### config.mk
export PLATFORM = ihp-sg13g2
export DESIGN_NAME = ball_motion
export DESIGN_NICKNAME = d
export VERILOG_FILES = /design/src/rtl/ball_motion.sv
export SDC_FILE = /design/constraint.sdc
export NUM_CORES = 1
export LEC_CHECK = 0
export BUFFER_PORTS_ARGS = -buffer_cell sg13g2_buf_1
export CORE_AREA = 22 22 164 167
export DETAILED_ROUTE_END_ITERATION = 10
export DIE_AREA = 0 0 186 189
export PLACE_DENSITY = 0.6
export SETUP_SLACK_MARGIN = 0.4
export SLEW_MARGIN = 0
export SYNTH_ARGS = -nofsm -noshare
export SYNTH_HDL_FRONTEND = slang
export SYNTH_SLANG_ARGS = --single-unit
### constraint.sdc
create_clock -name clk -period 3.1 [get_ports clk]
set_input_delay 0.465 -clock clk [delete_from_list [all_inputs] [get_ports clk]]
set_output_delay 0.465 -clock clk [all_outputs]
set_load 0.01 [all_outputs]
### src/rtl/ball_motion.sv
// rtl/ball_motion.sv - ball kinematics: park on paddle, timed steps, reflections, death
// Optional feature macro: PADDLE_STEER_EN (paddle contact third selects the rebound direction)
module ball_motion #(
  parameter int MAX_X    = 79,
  parameter int MAX_Y    = 59,
  parameter int PADDLE_Y = 56,
  parameter int PADDLE_W = 12,
  parameter int XW       = 7,
  parameter int YW       = 6
) (
  input  logic          clk,
  input  logic          rst,
  input  logic [2:0]    state,
  input  logic [19:0]   period,
  input  logic [2:0]    angle,
  input  logic [XW-1:0] paddle_x,
  input  logic          brick_hit,
  output logic [XW-1:0] ball_x,
  output logic [YW-1:0] ball_y,
  output logic [XW-1:0] next_x,
  output logic [YW-1:0] next_y,
  output logic [2:0]    dir,
  output logic          step,
  output logic          dead
);

  localparam logic [XW-1:0]        MAX_X_C = XW'(MAX_X);
  localparam logic [YW-1:0]        MAX_Y_C = YW'(MAX_Y);
  localparam logic [YW-1:0]        PARK_Y  = YW'(PADDLE_Y - 1);
  localparam logic [XW-1:0]        HALF_W  = XW'(PADDLE_W / 2);
  localparam logic [XW:0]          PW      = (XW+1)'(PADDLE_W);
  localparam logic signed [XW:0]   X_ONE   = (XW+1)'(1);
  localparam logic signed [XW:0]   X_NEG   = -X_ONE;
  localparam logic signed [YW:0]   Y_ONE   = (YW+1)'(1);
  localparam logic signed [YW:0]   Y_NEG   = -Y_ONE;
`ifdef PADDLE_STEER_EN
  localparam logic [XW:0]          THIRD1  = (XW+1)'(PADDLE_W / 3);
  localparam logic [XW:0]          THIRD2  = (XW+1)'(2 * PADDLE_W / 3);
`endif

  logic signed [XW:0] dx, dx_m, x_ext;
  logic signed [YW:0] dy, dy_m, y_ext;
  logic [XW:0]        nx_e, px_e;
  logic               h_flip, v_flip, paddle_hit, death, fire;
  logic [XW-1:0]      mv_x;
  logic [YW-1:0]      mv_y;
  logic [2:0]         mv_dir;
  logic [19:0]        cnt, period_m1;
  logic               frozen;
`ifdef PADDLE_STEER_EN
  logic [XW:0]        off;
`endif

  function automatic logic [XW-1:0] clamp_x(input logic signed [XW:0] v);
    if (v[XW])                      return '0;
    else if (v[XW-1:0] > MAX_X_C)   return MAX_X_C;
    else                            return v[XW-1:0];
  endfunction

  function automatic logic [YW-1:0] clamp_y(input logic signed [YW:0] v);
    if (v[YW])                      return '0;
    else if (v[YW-1:0] > MAX_Y_C)   return MAX_Y_C;
    else                            return v[YW-1:0];
  endfunction

  // dy is never zero, so only its sign matters when re-encoding a direction
  function automatic logic [2:0] dir_code(input logic dx_neg, input logic dx_pos, input logic dy_neg);
    if (dy_neg) return dx_neg ? 3'd0 : (dx_pos ? 3'd2 : 3'd1);
    else        return dx_pos ? 3'd3 : (dx_neg ? 3'd5 : 3'd4);
  endfunction

  // decode direction, candidate cell, flips and the post-move position/direction
  always_comb begin
    dx = '0;
    dy = Y_NEG;
    case (dir)
      3'd0:    begin dx = X_NEG; dy = Y_NEG; end
      3'd1:    begin dx = '0;    dy = Y_NEG; end
      3'd2:    begin dx = X_ONE; dy = Y_NEG; end
      3'd3:    begin dx = X_ONE; dy = Y_ONE; end
      3'd4:    begin dx = '0;    dy = Y_ONE; end
      3'd5:    begin dx = X_NEG; dy = Y_ONE; end
      default: begin dx = '0;    dy = Y_NEG; end
    endcase

    x_ext  = signed'({1'b0, ball_x});
    y_ext  = signed'({1'b0, ball_y});
    next_x = clamp_x(x_ext + dx);
    next_y = clamp_y(y_ext + dy);

    nx_e = {1'b0, next_x};
    px_e = {1'b0, paddle_x};

    h_flip     = ((ball_x == '0) && dx[XW]) ||
                 ((ball_x == MAX_X_C) && !dx[XW] && (dx != '0));
    paddle_hit = !dy[YW] && (ball_y == PARK_Y) && (nx_e >= px_e) && (nx_e < px_e + PW);
    // wall, brick and paddle collapse into a single V-flip
    v_flip     = ((ball_y == '0) && dy[YW]) || brick_hit || paddle_hit;
    death      = (ball_y == MAX_Y_C) && !dy[YW];

    dx_m = h_flip ? -dx : dx;
    dy_m = v_flip ? -dy : dy;
`ifdef PADDLE_STEER_EN
    off = nx_e - px_e;
    if (paddle_hit) begin
      dy_m = Y_NEG;
      if (off < THIRD1)      dx_m = X_NEG;
      else if (off < THIRD2) dx_m = '0;
      else                   dx_m = X_ONE;
    end
`endif

    mv_x   = clamp_x(x_ext + dx_m);
    mv_y   = clamp_y(y_ext + dy_m);
    mv_dir = dir_code(dx_m[XW], !dx_m[XW] && (dx_m != '0), dy_m[YW]);

    period_m1 = (period == '0) ? '0 : period - 20'd1;
    fire      = (cnt >= period_m1);
  end

  // park / fly / hold sequencing with registered position, direction and pulses
  always_ff @(posedge clk or negedge rst) begin
    if (!rst) begin
      ball_x <= '0;
      ball_y <= PARK_Y;
      dir    <= 3'd1;
      step   <= 1'b0;
      dead   <= 1'b0;
      cnt    <= '0;
      frozen <= 1'b0;
    end else begin
      step <= 1'b0;
      dead <= 1'b0;
      case (state)
        3'd0, 3'd1, 3'd2: begin
          ball_x <= paddle_x + HALF_W;
          ball_y <= PARK_Y;
          dir    <= (angle > 3'd5) ? 3'd1 : angle;
          cnt    <= '0;
          frozen <= 1'b0;
        end
        3'd3: begin
          if (frozen) begin
            cnt <= '0;
          end else if (fire) begin
            cnt <= '0;
            if (death) begin
              dead   <= 1'b1;
              frozen <= 1'b1;
            end else begin
              step   <= 1'b1;
              ball_x <= mv_x;
              ball_y <= mv_y;
              dir    <= mv_dir;
            end
          end else begin
            cnt <= cnt + 20'd1;
          end
        end
        default: begin
          cnt <= '0;
        end
      endcase
    end
  end

endmodule

=== After elaboration in Yosys (flattened, before gate mapping) ===
Cells that the tools add are included.
W data, S select, Z words.

* Bits in registers: 39
* Input bits: 36
* Output and inout bits: 31
* Logic and storage cells: 110

* Add/subtract/negate cells: 10
* Order comparisons: 8
* Equal/unequal tests: 13
* Multiplexer cells: 44
* Reductions and logical operators: 28

{| class="wikitable"
|+ Operator list
! kind !! number
|-
| $mux W20 || 4
|-
| $mux W7 || 9
|-
| $mux W6 || 7
|-
| $add A20 B1 Y20 const B || 1
|-
| $ge A20 B20 Y1 || 1
|-
| $logic_not A20 Y1 || 1
|-
| $sub A20 B1 Y20 const B || 1
|-
| $mux W3 || 6
|-
| $add A8 B8 Y8 || 2
|-
| $pmux W8 S2 || 1
|-
| $reduce_bool A8 Y1 || 2
|-
| $add A7 B7 Y7 || 2
|-
| $gt A7 B7 Y1 const B || 2
|-
| $pmux W7 S2 || 1
|-
| $eq A3 B2 Y1 const B || 4
|-
| $eq A6 B6 Y1 const B || 2
|-
| $gt A6 B6 Y1 const B || 2
|-
| $pmux W6 S2 || 1
|-
| $mux W1 || 10
|-
| $logic_and A1 B1 Y1 || 9
|-
| $add A7 B4 Y8 const B || 1
|-
| $lt A7 B8 Y1 || 1
|-
| $mux W8 || 1
|-
| $neg A8 Y8 || 1
|-
| 20 further kinds || 31
|}

=== Longest topological paths before layout ===
Gate-level depths: netlist of run 1.

* Depth in word-level cells: 20
* Gate-level depth with buffers: 17
* Depth with buffers taken out: 12

=== Worst setup path after synthesis of run 1 ===
No wires, ideal clock.

* Kind: input to register
* From: input port period[1]
* To: register ball_y[3]
* Setup time: 0.128 ns
* Arrival time: 2.397 ns
* Data required time: 2.972 ns
* Setup slack: 0.575 ns
* Cell stages on the path: 14
* Path buffers: 2
* Cell sequence: buf_4 -> nor4_2 -> nand3_1 -> buf_1 -> nor4_2 -> mux2_1 -> or4_1 -> nor2b_1 -> and2_1 -> a221oi_1 -> nor2_2 -> inv_2 -> or4_1 -> o21ai_1

* Cells in the longest elaborated chain, start to end: 5
* Elaborated cells between the ends (all ways): 6
* Those cells by class: add/sub: 1; order compare: 1; eq/ne: 1; mux: 1; reduce/logical: 2

{| class="wikitable"
|+ RTL lines
! element !! line !! source
|-
| from (decl) || 14 || <nowiki>input logic [19:0] period,</nowiki>
|-
| $sub A20 B1 Y20 or $logic_not A20 Y1 (tied branches) || 117 || <nowiki>period_m1 = (period == '0) ? '0 : period - 20'd1;</nowiki>
|-
| $mux W20 * || 117 ||
|-
| $ge A20 B20 Y1 * || 118 || <nowiki>fire = (cnt >= period_m1);</nowiki>
|-
| $ne A2 B2 Y1 (no source line) * || - ||
|-
| $reduce_and A4 Y1 (no source line) * || - ||
|-
| to (signal assigned) || 153 || <nowiki>ball_y <= mv_y;</nowiki>
|-
| to (decl) || 19 || <nowiki>output logic [YW-1:0] ball_y,</nowiki>
|}

Mark *: on every way between the ends. The rest lies on a longest branch, timed or not.
A chain may end at the register's enable or synchronous reset.

=== Worst setup path in the final report of run 1 ===
* From: input port period[1]
* To: register ball_x[0]

* Cells in the longest elaborated chain, start to end: 5
* Elaborated cells between the ends (all ways): 6
* Those cells by class: add/sub: 1; order compare: 1; eq/ne: 1; mux: 1; reduce/logical: 2

{| class="wikitable"
|+ RTL lines
! element !! line !! source
|-
| $sub A20 B1 Y20 or $logic_not A20 Y1 (tied branches) || 117 ||
|-
| $mux W20 * || 117 ||
|-
| $ge A20 B20 Y1 * || 118 ||
|-
| $ne A2 B2 Y1 (no source line) * || - ||
|-
| $reduce_and A4 Y1 (no source line) * || - ||
|-
| to (signal assigned) || 136 || <nowiki>ball_x <= paddle_x + HALF_W;</nowiki>
|-
| to (signal assigned) || 152 || <nowiki>ball_x <= mv_x;</nowiki>
|-
| to (decl) || 18 || <nowiki>output logic [XW-1:0] ball_x,</nowiki>
|}

Marks and branches as above.

==> results of run 1 <==
[flip-flops by register name, indices dropped and copies added (netlist names)]
name	cells
cnt	20
dead	1
dir	3
step	1
ball_y	6
frozen	1
ball_x	7
[synthesized netlist by cell type]
master,instances,area [sq um]
nor2_2,1,10.9
nor2b_1,8,72.6
or2_2,1,10.9
nand2b_1,14,127
nor2_1,70,508
buf_8,10,236
buf_2,3,27.2
inv_4,1,10.9
nand2_2,2,21.8
buf_4,15,218
inv_2,5,36.3
mux2_1,3,54.4
or3_1,8,102
or2_1,10,90.7
a21oi_2,3,43.5
buf_1,22,160
inv_1,41,223
or3_2,1,14.5
dfrbpq_1,39,1910
nand4_1,8,87.1
and3_1,6,76.2
xnor2_1,34,494
nand3_1,26,236
or4_1,8,116
xor2_1,11,160
nand2_1,57,414
a22oi_1,13,141
and4_1,3,43.5
and2_1,14,127
a221oi_1,20,290
a21o_1,14,178
nor4_2,5,109
nand3b_1,8,102
buf_16,1,45.4
o21ai_1,66,599
nor4_1,10,109
mux4_1,1,38.1
a21oi_1,47,426
nor3_1,24,218
[path summary, 6_finish.rpt]
kind                            cells past startpoint      start        end  slack (ns)
worst max-delay path                               14  period[1]  ball_x[0]        0.57
worst min-delay path                                1     frozen       dead        0.32
worst max register to register                     14     dir[1]  ball_y[1]        0.60
worst min register to register                      1     frozen       dead        0.32
max in group asynchronous                           3        rst  ball_y[1]        2.00
min in group asynchronous                           1        rst  ball_x[2]        0.53
[metrics by stage]
| step | hold slack, ns | std cells | power, uW |
|---|---|---|---|
| CTS | 0.303 | 698 | 1580 |
| finish | 0.317 | 726 | 1590 |
| global placement | 0.292 | 686 | 1220 |
| detailed placement | 0.298 | 686 | 1220 |
| global route | 0.325 | 726 | 1690 |
| floorplan | 0.268 | 633 | 1120 |
[layout make-up]
type / count / area (sq um) / area share (%)
Multi-Input combinational cell: 496 / 5040 / 59.7
Timing Repair Buffer: 134 / 1010 / 11.9
Clock inverter: 1 / 5.44 / 0.0645
Clock buffer: 9 / 212 / 2.51
Inverter: 47 / 270 / 3.20
Sequential cell: 39 / 1910 / 22.6
[power breakdown]
group / internal [uW] / switching (uW) / total, uW
Combinational: 204 / 321 / 525
Sequential: 705 / 20.5 / 726
Clock: 214 / 129 / 344
[timing repair]
| action | 4_1_cts | 5_1_grt |
|---|---|---|
| pin swaps | 2 | 13 |
| resized for setup | 0 | 8 |
| cloned | 0 | 0 |
| setup buffers | 2 | 28 |
| endpoints found under the hold margin | 0 | 0 |
| setup endpoints to repair | 2 | 30 |
| hold buffers | 0 | 0 |
[cells by family (layout without fill, tap and decap cells)]
family	after synthesis	count (layout)	synth area share [%]
compound gates	163	163	21.3
simple gates	284	284	32.9
xor+xnor	45	45	8.28
flops	39	39	24.2
buf+inv	98	191	12.1
mux	4	4	1.17
[routing by layer]
| layer | global-route usage (%) | vias to the layer above | wire length (microns) |
|---|---|---|---|
| Metal1 | - | 2397 | - |
| Metal4 | 0.0508 | 4 | 747 |
| Metal3 | 9.55 | 167 | 7170 |
| Metal5 | 0 | - | 9 |
| Metal2 | 19.0 | 2212 | 10100 |
==> results.yml, run 1 <==
route:
  wire_per_inst_microns: 24.8
  drt_iter0_drc: 426
  drc_errors: 0
  routed_via_density: 6.58
  vias: 4780
  postRouteAntennaNets: 0
  totalWireLength_microns: 18000
  drtPass1Iterations: 5
timing:
  setup_violations: 0
  slew_violations: 0
  drv_fanout: 0
  finalHoldViolCount: 0
  totalNegativeSetupSlack_ns: 0
  worstMarginPinSlew_ns: 0.400
  fin_worst_skew_ns: 0.00307
  slew_headroom_pct: 84.1
  min_period_ns: 2.53
  fmax_ghz: 0.395
  setup_slack_ns: 0.566
  rsz0062_at_grt: "false"
  min_period_over_period_pct: 81.8
logic_synthesis:
  synth_area_per_cell_sq_um: 12.5
  synthesis.nets: 669
  yosysWarnings: 1
  netlist_instances: 633
  synth.distinct_cells: 39
  ys_ff_latch: 39
  yosysSeqAreaShare_pct: 24.2
  netlist_area_sq_um: 7890
setup_path:
  cp_max_fo: 7
  end_kind: "flop"
  crit_family: "simple AND/OR/NAND/NOR gates"
  cp_slowest_cell: "a221oi_1"
  cpPeakStageDelay_ns: 0.32
  critPathKind: "input port to flop"
  worst_ep_arrival_time_ns: 2.57
  required_ns: 3.14
  crit_chain: "buf_1, nor4_2, buf_2, nand4_1, or3_1, a21oi_1, or4_1, a21oi_1, or4_1, a221oi_1, a21oi_2, inv_2, or3_1, o21ai_1"
  cp_num_buf_inv: 3
  start_kind: "input port"
clock_tree:
  clock-sinks: 39
  clk_pin_slew_ns: 0.03
  htree_num_levels: 3
  cts_tree: "done"
  clk_latency_ns: 0.17
  cts_buffer_depth: 2
  numCtsBuffers: 9
  cts_root_buf: "buf_8"
floorplanning:
  fp-row-count: 38
  die_area_sq_um: 35200
  tap_cells: 0
  initial_utilization_pct: 38.8
  die_y_microns: 189
  coreArea_sq_um: 20300
  die_w_microns: 186
  ios: 67
placement:
  port_buffers: 66
  dpl.hpwl_microns: 14600
  post-place-ws_ns: 0.303
  place_congestion: 0.501
  dpl_cell_area_sq_um: 7960
run:
  maxCapViolations: 0
final_layout:
  fillers: 1341
  final_util_pct: 41.5
  final_cell_mix: "buf_1 (118), nor2_1 (69), o21ai_1 (66)"
  syn2layout_area_growth_pct: 7.09
  num_antenna_cells: 0
  fin_area_sq_um: 8440
  drive_above_1_share_pct: 6.47
  final_common_cell: "buf_1"
  finalNetCount: 763
pwr:
  vdd_drop_max_mv: 2.90
  power_density_nw_per_um2: 189
  p_leak_uw: 0.765
run_status:
  status: "completed"
global_route:
  track_usage_pct: 6.90
  grt_pass1_vias: 4554
  antenna_found_initial: 0
  grt_pass1_wl_microns: 28700
  grt_max_degree: 9
  grt-ovfl-total: 0
min_path:
  hp-class: "flop to flop"
(Power assumes the default switching activity.)
==> run 2: changes to the inputs <==
--- a/config.mk
+++ b/config.mk
@@ -9,7 +9,7 @@
 export CORE_AREA = 22 22 164 167
 export DETAILED_ROUTE_END_ITERATION = 10
 export DIE_AREA = 0 0 186 189
-export PLACE_DENSITY = 0.6
+export PLACE_DENSITY = 0.62
 export SETUP_SLACK_MARGIN = 0.4
 export SLEW_MARGIN = 0
 export SYNTH_ARGS = -nofsm -noshare
==> constraint.sdc (replaced) <==
create_clock -name clk -period 2.1 [get_ports clk]
set_input_delay 0.315 -clock clk [delete_from_list [all_inputs] [get_ports clk]]
set_output_delay 0.315 -clock clk [all_outputs]
set_load 0.01 [all_outputs]
==> run 2 against run 1 <==
Net effect:
- sequential share of layout area is 4.2 points lower
- the flow now finishes with violations (setup timing)
- sequential power is 47% higher
- via count is 11% higher
- final area is 24% higher
- worst hold slack worse by 0.00066 ns
- core utilization is 9.9 points higher
- die area stayed put
- first-iteration DRC count is 12% lower
- clock power is 49% higher
- routed wire length is 10% higher
==> results.yml, run 2 (same netlist as run 1, synthesis figures left out) <==
run_status:
  status: "complete, but fails checks"
  violations: "setup timing"
timing:
  rsz0062_at_grt: "true"
  min_period_over_period_pct: 109
  fin_worst_skew_ns: 0.00363
  worstMarginPinSlew_ns: 0.236
  min_period_ns: 2.29
  slew_violations: 0
  setup_slack_ns: -0.186
  finalHoldViolCount: 0
  totalNegativeSetupSlack_ns: -1.41
  drv_fanout: 0
  setup_violations: 32
  fmax_ghz: 0.437
  slew_headroom_pct: 90.6
pwr:
  p_leak_uw: 0.669
  power_density_nw_per_um2: 258
  totalPowerFinal_uw: 2700
  vdd_drop_max_mv: 8.80
clock_tree:
  clk_latency_ns: 0.17
  cts_hold_buf: 0
  htree_num_levels: 3
  cts_tree: "done"
  numCtsBuffers: 9
  cts_buffer_depth: 2
  clk_pin_slew_ns: 0.03
  cts_root_buf: "buf_8"
  clock-sinks: 39
placement:
  port_buffers: 66
  numPlacedInstances: 816
  dpl.hpwl_microns: 15500
  place_congestion: 0.523
route:
  drt_iter0_drc: 376
  vias: 5321
  dr_wl_metal3_microns: 8410
  wl_metal2_microns: 10400
  dr_wl_metal4_microns: 1070
  drtPass1Iterations: 4
  wire_per_inst_microns: 22.3
  postRouteAntennaNets: 0
  totalWireLength_microns: 19800
  routed_via_density: 5.99
  drc_errors: 0
floorplanning:
  coreArea_sq_um: 20300
  die_area_sq_um: 35200
  die_w_microns: 186
  tap_cells: 0
  die_y_microns: 189
  ios: 67
  initial_utilization_pct: 38.8
  fp-row-count: 38
final_layout:
  fillers: 1240
  regMostFlops: "cnt"
  instances_no_fill: 889
  final_common_cell: "buf_1"
  num_antenna_cells: 0
  final_cell_mix: "buf_1 (222), o21ai_1 (66), nand2_1 (48)"
  syn2layout_area_growth_pct: 32.7
  reg.largest.list: "cnt x20, ball_x x7, ball_y x6"
  final_util_pct: 51.5
  drive_above_1_share_pct: 19.3
  finalNetCount: 926
  largest_reg_flops: 20
global_route:
  grt_pass1_vias: 5197
  track_usage_pct: 7.45
  grt-ovfl-total: 0
  grt_max_degree: 9
  grt_pass1_wl_microns: 31200
  antenna_found_initial: 0
setup_path:
  worst_ep_arrival_time_ns: 2.33
  start_kind: "flop"
  reg2reg_slack_ns: -0.19
  cp_max_fo: 5
  end_kind: "flop"
  required_ns: 2.14
  critPathKind: "flop to flop"
min_path:
  hp-class: "flop to flop"
run:
  maxCapViolations: 0
==> run 2: cell types whose count changed in the layout (fill, tap and decap cells not counted), sizes merged <==
| cell | change |
|---|---|
| buf | +163 |
==> run 2: power by group <==
part	switching [uW]	total [uW]	internal [uW]
clock	196	512	316
combinational	570	1110	545
sequential	28.4	1070	1050
total	794	2700	1910
==> run 2: stage by stage <==
stage	instance area [sq um]	setup WS, ns	hold WS [ns]
2_1_floorplan	7980	-0.250	0.268
3_3_place_gp	9050	-0.192	0.312
3_5_place_dp	9050	-0.299	0.311
4_1_cts	9820	-0.118	0.317
5_1_grt	10500	-0.404	0.338
6_report	10500	-0.186	0.316
==> run 2: worst max-delay path, cell delays in order, from the launching register on <==
cell	delay, ns
dfrbpq_2	0.21
nand4_1	0.14
buf_1	0.11
or2_2	0.17
a221oi_1	0.15
buf_2	0.14
a21o_1	0.14
o21ai_1	0.05
a221oi_1	0.15
o21ai_1	0.10
nor4_2	0.16
buf_2	0.12
nor4_2	0.03
buf_2	0.12
a22oi_1	0.11
buf_1	0.11
a21oi_2	0.06
o21ai_1	0.09
==> run 2: per-layer routing <==
| metal | GRT usage [%] | vias up | part of all wire, % |
|---|---|---|---|
| Metal1 | - | 2745 | - |
| Metal2 | 18.7 | 2394 | 52 |
| Metal3 | 11.5 | 182 | 42 |
| Metal4 | 0.368 | 0 | 5.4 |
| Metal5 | 0 | - | 0 |
==> run 2: final timing paths <==
| path | startpoint | endpoint | depth (start not counted) |
|---|---|---|---|
| min reg2reg | ball_y[1] | ball_y[1] | 2 |
| min | ball_y[1] | ball_y[1] | 2 |
| max in group asynchronous | rst | cnt[0] | 3 |
| max reg2reg | ball_x[0] | ball_y[3] | 17 |
| max | ball_x[0] | ball_y[3] | 17 |
| min in group asynchronous | rst | step | 1 |
==> run 2: area by class of cell <==
class | instances | area [sq um] | area share (%)
clock buffers | 9 | 212 | 2.03
clock inverters | 1 | 5.44 | 0.0520
inverters | 47 | 274 | 2.62
multi-input cells | 496 | 5320 | 50.8
flip-flops and latches | 39 | 1920 | 18.4
repair buffers | 297 | 2730 | 26.1
==> run 2: what timing repair did <==
item                       in CTS  in global routing
pin swaps                      49                 40
setup endpoints to repair      50                 50
hold endpoints to repair        0                  0
setup buffers                  32                 31
resized for setup              66                 67
